`src/rtl/hack_exec_ctrl_if.sv`:
```
// Bus bundle between the Hack execute-stage sequencer and its environment:
// instruction handshake, ALU operand/result, data memory, jump and status.
interface hack_exec_ctrl_if #(
    parameter int ADDR_W = 15
);
    logic [15:0]       instr;
    logic              instr_valid;
    logic              instr_ready;
    logic [15:0]       alu_x;
    logic [15:0]       alu_y;
    logic              alu_zx, alu_nx, alu_zy, alu_ny, alu_f, alu_no;
    logic [15:0]       alu_out;
    logic [ADDR_W-1:0] mem_addr;
    logic              mem_rd;
    logic [15:0]       mem_rdata;
    logic              mem_we;
    logic [15:0]       mem_wdata;
    logic              jump_valid;
    logic [15:0]       jump_target;
    logic              zr, ng;
    logic [15:0]       reg_a, reg_d;

    // master: the execute stage itself
    modport master (
        input  instr, instr_valid, alu_out, mem_rdata,
        output instr_ready, alu_x, alu_y, alu_zx, alu_nx, alu_zy, alu_ny,
               alu_f, alu_no, mem_addr, mem_rd, mem_we, mem_wdata,
               jump_valid, jump_target, zr, ng, reg_a, reg_d
    );

    // slave: the surrounding pipeline, ALU and data memory
    modport slave (
        output instr, instr_valid, alu_out, mem_rdata,
        input  instr_ready, alu_x, alu_y, alu_zx, alu_nx, alu_zy, alu_ny,
               alu_f, alu_no, mem_addr, mem_rd, mem_we, mem_wdata,
               jump_valid, jump_target, zr, ng, reg_a, reg_d
    );
endinterface

```
`src/rtl/hack_exec_ctrl.sv`:
```
// Hack execute-stage sequencer: holds A/D, fetches M, drives the ALU, writes back, jumps.
// Optional HACK_STRICT_DECODE_EN: discards C-instructions with instr[14:13] != 2'b11, flags illegal_op.
module hack_exec_ctrl #(
    parameter int ADDR_W  = 15,
    parameter int MEM_LAT = 1
) (
    input  logic               clk,
    input  logic               reset,
    hack_exec_ctrl_if.master   bus
`ifdef HACK_STRICT_DECODE_EN
    ,
    output logic               illegal_op
`endif
);
    localparam int CNT_W = (MEM_LAT > 1) ? $clog2(MEM_LAT) : 1;
    localparam logic [CNT_W-1:0] LAT_LAST = CNT_W'(MEM_LAT - 1);

    typedef enum logic [1:0] {IDLE, MREAD, EXEC, WB} state_t;

    state_t           state_q, state_d;
    logic [15:0]      a_q, a_d, d_q, d_d, m_q, m_d, res_q, res_d;
    logic [12:0]      ir_q, ir_d;   // a, c, d, j fields of the latched C-instruction
    logic             zr_q, zr_d, ng_q, ng_d;
    logic [CNT_W-1:0] lat_q, lat_d;
    logic             illegal_q, illegal_d;
    logic             take_jump;

    always_ff @(posedge clk or posedge reset) begin
        if (reset) begin
            state_q   <= IDLE;
            a_q       <= '0;
            d_q       <= '0;
            m_q       <= '0;
            res_q     <= '0;
            ir_q      <= '0;
            zr_q      <= 1'b0;
            ng_q      <= 1'b0;
            lat_q     <= '0;
            illegal_q <= 1'b0;
        end else begin
            state_q   <= state_d;
            a_q       <= a_d;
            d_q       <= d_d;
            m_q       <= m_d;
            res_q     <= res_d;
            ir_q      <= ir_d;
            zr_q      <= zr_d;
            ng_q      <= ng_d;
            lat_q     <= lat_d;
            illegal_q <= illegal_d;
        end
    end

    // Flags were captured at the end of EXEC, so they are stable throughout WB
    assign take_jump = (ir_q[2] & ng_q) | (ir_q[1] & zr_q) | (ir_q[0] & ~ng_q & ~zr_q);

    always_comb begin
        state_d   = state_q;
        a_d       = a_q;
        d_d       = d_q;
        m_d       = m_q;
        res_d     = res_q;
        ir_d      = ir_q;
        zr_d      = zr_q;
        ng_d      = ng_q;
        lat_d     = lat_q;
        illegal_d = illegal_q;

        bus.instr_ready = 1'b0;
        bus.alu_x       = '0;
        bus.alu_y       = '0;
        {bus.alu_zx, bus.alu_nx, bus.alu_zy, bus.alu_ny, bus.alu_f, bus.alu_no} = 6'b0;
        bus.mem_addr    = a_q[ADDR_W-1:0];
        bus.mem_rd      = 1'b0;
        bus.mem_we      = 1'b0;
        bus.mem_wdata   = '0;
        bus.jump_valid  = 1'b0;
        bus.jump_target = '0;

        unique case (state_q)
            IDLE: begin
                bus.instr_ready = 1'b1;
                if (bus.instr_valid) begin
                    if (!bus.instr[15]) begin
                        a_d = {1'b0, bus.instr[14:0]};
`ifdef HACK_STRICT_DECODE_EN
                    end else if (bus.instr[14:13] != 2'b11) begin
                        illegal_d = 1'b1;
`endif
                    end else begin
                        ir_d    = bus.instr[12:0];
                        lat_d   = '0;
                        state_d = bus.instr[12] ? MREAD : EXEC;
                    end
                end
            end
            MREAD: begin
                bus.mem_rd = (lat_q == '0);
                if (lat_q == LAT_LAST) begin
                    m_d     = bus.mem_rdata;
                    state_d = EXEC;
                end else begin
                    lat_d = lat_q + CNT_W'(1);
                end
            end
            EXEC: begin
                bus.alu_x = d_q;
                bus.alu_y = ir_q[12] ? m_q : a_q;
                {bus.alu_zx, bus.alu_nx, bus.alu_zy, bus.alu_ny, bus.alu_f, bus.alu_no} = ir_q[11:6];
                res_d   = bus.alu_out;
                zr_d    = (bus.alu_out == 16'd0);
                ng_d    = bus.alu_out[15];
                state_d = WB;
            end
            WB: begin
                if (ir_q[4]) d_d = res_q;
                if (ir_q[5]) a_d = res_q;
                if (ir_q[3]) begin
                    bus.mem_we    = 1'b1;
                    bus.mem_wdata = res_q;
                end
                if (take_jump) begin
                    bus.jump_valid  = 1'b1;
                    bus.jump_target = a_q;
                end
                state_d = IDLE;
            end
            default: state_d = IDLE;
        endcase
    end

    assign bus.zr    = zr_q;
    assign bus.ng    = ng_q;
    assign bus.reg_a = a_q;
    assign bus.reg_d = d_q;

`ifdef HACK_STRICT_DECODE_EN
    assign illegal_op = illegal_q;
`endif

endmodule

```
`src/flat_wrapper.sv`:
```
// flat-port wrapper written by rule: the top's interface ports become plain ports
module hack_exec_ctrl_flat 
#(
    parameter int ADDR_W  = 15,
    parameter int MEM_LAT = 1
)
  (clk, reset, bus_instr, bus_instr_valid, bus_alu_out, bus_mem_rdata, bus_instr_ready, bus_alu_x, bus_alu_y, bus_alu_zx, bus_alu_nx, bus_alu_zy, bus_alu_ny, bus_alu_f, bus_alu_no, bus_mem_addr, bus_mem_rd, bus_mem_we, bus_mem_wdata, bus_jump_valid, bus_jump_target, bus_zr, bus_ng, bus_reg_a, bus_reg_d);
  hack_exec_ctrl_if #(.ADDR_W(ADDR_W)) bus_i ();
  input  logic clk;
  input  logic reset;
  input wire logic [$bits(bus_i.instr)-1:0] bus_instr;
  input wire logic [$bits(bus_i.instr_valid)-1:0] bus_instr_valid;
  input wire logic [$bits(bus_i.alu_out)-1:0] bus_alu_out;
  input wire logic [$bits(bus_i.mem_rdata)-1:0] bus_mem_rdata;
  output wire logic [$bits(bus_i.instr_ready)-1:0] bus_instr_ready;
  output wire logic [$bits(bus_i.alu_x)-1:0] bus_alu_x;
  output wire logic [$bits(bus_i.alu_y)-1:0] bus_alu_y;
  output wire logic [$bits(bus_i.alu_zx)-1:0] bus_alu_zx;
  output wire logic [$bits(bus_i.alu_nx)-1:0] bus_alu_nx;
  output wire logic [$bits(bus_i.alu_zy)-1:0] bus_alu_zy;
  output wire logic [$bits(bus_i.alu_ny)-1:0] bus_alu_ny;
  output wire logic [$bits(bus_i.alu_f)-1:0] bus_alu_f;
  output wire logic [$bits(bus_i.alu_no)-1:0] bus_alu_no;
  output wire logic [$bits(bus_i.mem_addr)-1:0] bus_mem_addr;
  output wire logic [$bits(bus_i.mem_rd)-1:0] bus_mem_rd;
  output wire logic [$bits(bus_i.mem_we)-1:0] bus_mem_we;
  output wire logic [$bits(bus_i.mem_wdata)-1:0] bus_mem_wdata;
  output wire logic [$bits(bus_i.jump_valid)-1:0] bus_jump_valid;
  output wire logic [$bits(bus_i.jump_target)-1:0] bus_jump_target;
  output wire logic [$bits(bus_i.zr)-1:0] bus_zr;
  output wire logic [$bits(bus_i.ng)-1:0] bus_ng;
  output wire logic [$bits(bus_i.reg_a)-1:0] bus_reg_a;
  output wire logic [$bits(bus_i.reg_d)-1:0] bus_reg_d;
  assign bus_i.instr = bus_instr;
  assign bus_i.instr_valid = bus_instr_valid;
  assign bus_i.alu_out = bus_alu_out;
  assign bus_i.mem_rdata = bus_mem_rdata;
  assign bus_instr_ready = bus_i.instr_ready;
  assign bus_alu_x = bus_i.alu_x;
  assign bus_alu_y = bus_i.alu_y;
  assign bus_alu_zx = bus_i.alu_zx;
  assign bus_alu_nx = bus_i.alu_nx;
  assign bus_alu_zy = bus_i.alu_zy;
  assign bus_alu_ny = bus_i.alu_ny;
  assign bus_alu_f = bus_i.alu_f;
  assign bus_alu_no = bus_i.alu_no;
  assign bus_mem_addr = bus_i.mem_addr;
  assign bus_mem_rd = bus_i.mem_rd;
  assign bus_mem_we = bus_i.mem_we;
  assign bus_mem_wdata = bus_i.mem_wdata;
  assign bus_jump_valid = bus_i.jump_valid;
  assign bus_jump_target = bus_i.jump_target;
  assign bus_zr = bus_i.zr;
  assign bus_ng = bus_i.ng;
  assign bus_reg_a = bus_i.reg_a;
  assign bus_reg_d = bus_i.reg_d;
  hack_exec_ctrl #(.ADDR_W(ADDR_W), .MEM_LAT(MEM_LAT)) u_core (.clk(clk), .reset(reset), .bus(bus_i));
endmodule
```
`config.mk`:
```
export PLATFORM = ihp-sg13g2
export DESIGN_NAME = hack_exec_ctrl_flat
export DESIGN_NICKNAME = d
export VERILOG_FILES = /design/src/rtl/hack_exec_ctrl_if.sv /design/src/rtl/hack_exec_ctrl.sv /design/src/flat_wrapper.sv
export SDC_FILE = /design/constraint.sdc
export NUM_CORES = 1
export LEC_CHECK = 0
export ABC_AREA = 1
export ABC_CLOCK_PERIOD_IN_PS = 2800
export BUFFER_PORTS_ARGS = -buffer_cell sg13g2_buf_2
export CORE_ASPECT_RATIO = 0.7
export CORE_MARGIN = 20
export CORE_UTILIZATION = 37
export CTS_CLUSTER_DIAMETER = 200
export CTS_CLUSTER_SIZE = 8
export DETAILED_ROUTE_END_ITERATION = 8
export PLACE_DENSITY = 0.62
export SYNTH_ARGS = -nofsm -noshare
export SYNTH_HDL_FRONTEND = slang
export SYNTH_SLANG_ARGS = --single-unit
```
`constraint.sdc`:
```
create_clock -name clk -period 2.8 [get_ports clk]
set_clock_uncertainty 0.15 [all_clocks]
set_input_delay 0.28 -clock clk [delete_from_list [all_inputs] [get_ports clk]]
set_output_delay 0.28 -clock clk [all_outputs]
set_load 0.03 [all_outputs]
```
Word-level counts from Yosys, hierarchy flattened
Index checks and enable logic that the tools add are counted.

storage, ports and cells
  flip-flop bits (word level) = 82
  bits of input ports = 51
  output and inout bits = 123
  logic and storage cells = 69

cells by class
  add/sub/neg operators = 1
  equality and inequality tests = 8
  multiplexer cells = 32
  bitwise gates (word level) = 9
  reductions and logical operators = 10

operators by type and width
  kind                                                                    count
  16-bit two-way mux                                                      10
  16-bit case mux with 2 select lines                                     1
  16-bit logical NOT                                                      1
  1-bit two-way mux                                                       15
  3-bit AND reduction                                                     3
  2-bit two-way mux                                                       4
  2-bit != test (second input constant)                                   4
  2-bit case mux with 4 select lines                                      1
  1-bit bitwise AND                                                       4
  2-bit equality test (second input constant)                             2
  2-bit AND reduction                                                     2
  4-bit AND reduction                                                     1
  2-bit nonzero test                                                      2
  1-bit NOT                                                               3
  2-bit by 1-bit equality test with 1-bit output (second input constant)  1
  2-bit logical NOT                                                       1
  2-bit by 1-bit != test with 1-bit output (second input constant)        1
  1-bit OR                                                                2
  1-bit case mux with 2 select lines                                      1
  1-bit adder (second input constant)                                     1

Depth between registers and ports, before layout
  depth in word-level cells = 6
  mapped depth = 7
  depth with buffers taken out = 6

Worst setup path before layout
OpenSTA, ideal clock, no wires.

  path type = register -> output
  start = register u_core.res_q[15] (netlist name)
  end = output bus_jump_target[10]
  arrival time = 1.029 ns
  slack = 1.341 ns
  stages on the path, launching flop included = 6
  cells stage by stage = dfrbpq_1 > inv_1 > o21ai_1 > nor2_2 > buf_1 > nor3_1

RTL lines
  element           line                source
  end: declaration  flat_wrapper.sv:29  output wire logic [$bits(bus_i.jump_target)-1:0] bus_jump_target;

Final worst setup path
  start = register u_core.state_q[0]
  end = output bus_alu_ny

on the way
  word-level cells in the longest chain between the ends = 2

ends and longest elaborated chain
  element                   line                  source
  start: declaration        hack_exec_ctrl.sv:20  state_t state_q, state_d;
  start signal: assignment  hack_exec_ctrl.sv:41  state_q <= state_d;
  2-bit equality test       hack_exec_ctrl.sv:80  unique case (state_q)
  1-bit two-way mux         hack_exec_ctrl.sv:80
  end: declaration          flat_wrapper.sv:21    output wire logic [$bits(bus_i.alu_ny)-1:0] bus_alu_ny;

No other way between the ends.

==> flow_metrics.py <==
metrics = {
    "clock_network": {
        "cts_tree": "done",
        "clock_latency_ns": 0.30,
        "cts_buffers": 17,
        "postCtsResizedCells": 0,
        "cts_setup_buffers": 0,
        "cts_buffer_depth": 2,
        "h-tree-depth": 4,
        "cts_hold_buf": 4,
        "numClockSinks": 80,
        "clk_pin_slew_worst_paths_ns": 0.03,
        "cts_root_buf": "buf_8",
    },
    "synth": {
        "avgSynthCellArea_um2": 14.8,
        "synth_top_cell_area_share_pct": 53.4,
        "ys_top_cells_by_count": "80 x dfrbpq_1, 76 x nand2_1, 72 x nor2_1",
        "yosys_warnings": 1,
        "ys.flop_type": "dfrbpq_1",
        "synth.distinct_cells": 20,
        "synth_cells": 495,
        "synth_nets": 546,
        "syn-cell-area_mm2": 0.00733,
        "synth_top_area_cell": "dfrbpq_1",
        "synth-seq-cells": 80,
        "yosysMostFrequentCell": "dfrbpq_1",
        "yosys-top-cells-area": "dfrbpq_1 53%, nand2_1 7.5%, nor2_1 7.1%",
        "ys_seq_area_share_pct": 53.4,
    },
    "cells_and_area": {
        "finalNetCount": 766,
        "instances_no_fill": 713,
        "area.growth.synth_to_final_pct": 36.1,
        "drive_gt1_share_pct": 27.8,
        "diodes": 0,
    },
    "sta": {
        "fin_ws_ns": 0.850,
        "max_slew_margin_pct": 90.5,
        "period_needed_ns": 1.95,
        "setup_violations": 0,
        "tightest_slew_ns": 0.237,
        "drv_fanout": 1,
        "fmax_mhz": 513,
        "hold_viol_final": 0,
        "timing.final.crit_share_pct": 69.6,
        "finalSetupTns_ns": 0,
        "rsz0062_at_grt": "no",
        "slew_viol_final": 0,
    },
    "detailed_routing": {
        "routedWlPerCell_um": 27.8,
        "routed_via_density": 5.43,
        "vias": 3870,
        "drt-pass1-iter-count": 4,
        "drcViolationCount": 0,
        "drtIter0Drc": 139,
        "ant_nets": 0,
        "routed_wl_mm": 19.8,
    },
    "global_routing": {
        "grt_max_degree": 17,
        "antenna_found_initial": 0,
        "grt_pass1_wl_mm": 29.0,
        "grt_pass1_vias": 4198,
        "grt_usage_pct": 8.06,
        "grt_overflow": 0,
    },
    "critical_path": {
        "slowest_stage": "dfrbpq_1",
        "crit_top_cell": "buf_1",
        "cpPeakStageDelay_ns": 0.22,
        "critical_path_class": "flip-flop to output pin",
        "crit_required_ns": 2.37,
        "cp_num_buf_inv": 6,
        "crit_chain": "inv_1 -> nand2_1 -> buf_1 -> buf_1 -> buf_1 -> buf_1 -> nor2_1 -> buf_2",
        "critical_path.top_delay_family": "buffers and inverters",
        "cp-start-kind": "flip-flop",
        "endpoint_kind": "output pin",
        "arrival_ns": 1.52,
        "path_max_fanout": 8,
    },
    "pwr": {
        "peakVddDrop_v": 0.00410,
        "power_density_mw_per_mm2": 595,
        "p_leak_nw": 628,
        "power_w": 0.00594,
    },
    "job": {
        "cap_violations": 0,
    },
    "floorplan": {
        "die_w_um": 208,
        "taps": 0,
        "initial_utilization_pct": 38.5,
        "io_pins": 174,
        "fp.dieH_um": 158,
        "coreArea_mm2": 0.0191,
        "dieArea_mm2": 0.0329,
        "std_cell_rows": 30,
    },
    "placement": {
        "gp_congestion": 0.571,
        "dp_hpwl_mm": 16.5,
        "dp_slack_ns": 1.18,
        "port_buffers": 173,
        "place_inst": 677,
    },
    "hold_path": {
        "hold_class": "input port to flip-flop",
    },
    "status": {
        "violations": "fanout limit",
        "status": "finished with violations",
    },
}
==> layer usage <==
layer | part of all wire, % | GRT usage (%) | wire (um) | vias to the layer above
Metal5 | 0 | 0 | 0 | -
Metal4 | 1.5 | 0.333 | 302 | 0
Metal3 | 49 | 14.4 | 9780 | 38
Metal2 | 49 | 17.9 | 9710 | 1784
Metal1 | - | - | - | 2048
==> worst register-to-register path, delay by kind of cell, from the launching register on <==
| kind | cells | stage delay, ns |
|---|---|---|
| flops | 1 | 0.21 |
| compound gates | 1 | 0.05 |
| simple gates | 4 | 0.30 |
| buf+inv | 4 | 0.69 |
==> metrics by stage <==
stage	hold WS, ns	util [%]	area, um^2
after global routing	0.00703	52.4	9980
after global placement	0.128	46.8	8920
final	0.0222	52.4	9980
after detailed placement	0.132	46.8	8920
after CTS	0.000981	51.1	9740
after floorplan	0.117	-	7330
==> worst paths after layout <==
path	cells past startpoint	slack, ns	endpoint	from
setup / recovery	8	0.85	bus_alu_ny	u_core.state_q[0]
hold / removal	3	0.02	u_core.res_q[10]	bus_alu_out[10]
setup reg to reg	9	1.27	u_core.bus.reg_a[13]	u_core.state_q[1]
hold reg to reg	2	0.14	u_core.bus.reg_d[5]	u_core.res_q[5]
max in group asynchronous	5	1.57	u_core.bus.reg_d[2]	reset
min in group asynchronous	2	0.12	u_core.state_q[0]	reset
==> report_power, final <==
part / internal [W] / total (W) / switching [W]
Clock: 0.000854 / 0.00123 / 0.000374
Combinational: 0.000750 / 0.00220 / 0.00145
Sequential: 0.00229 / 0.00251 / 0.000223
Total: 0.00389 / 0.00594 / 0.00205
==> cell usage in the layout, fill, tap and decap left out <==
master	n
nor3_1	19
nor2_2	2
nor2_1	72
buf_8	1
buf_1	53
buf_2	173
mux2_1	19
inv_1	65
nand2b_1	1
nand2_1	76
nor2b_1	3
o21ai_1	51
nor2b_2	1
nand3b_1	1
inv_2	1
dlygate4sd3_1	19
buf_16	16
nand2_2	4
dfrbpq_1	80
nand3_1	17
a21oi_1	39
==> cell families (layout without fill, tap and decap cells) <==
kind of cell / count (synthesis) / count (layout) / synth area share, %
buf+inv: 110 / 328 / 9.90
compound gates: 90 / 90 / 11.1
simple gates: 196 / 196 / 20.8
flops: 80 / 80 / 53.4
mux: 19 / 19 / 4.70
==> final cells by class <==
cell class	instances	area (um^2)
sequential	80	3920
clock buffer	17	749
inverter	66	361
fill	1139	9070
multi-input combinational	305	2690
timing repair buffer	245	2260
==> registers in the layout, summed over array words and instances, names as in the netlist <==
register	count
u_core.bus.reg_a	16
u_core.bus.reg_d	16
u_core.m_q	16
u_core.res_q	16
u_core.ir_q	13
u_core.state_q	2
u_core.bus.zr	1
(Power assumes the default switching activity.)
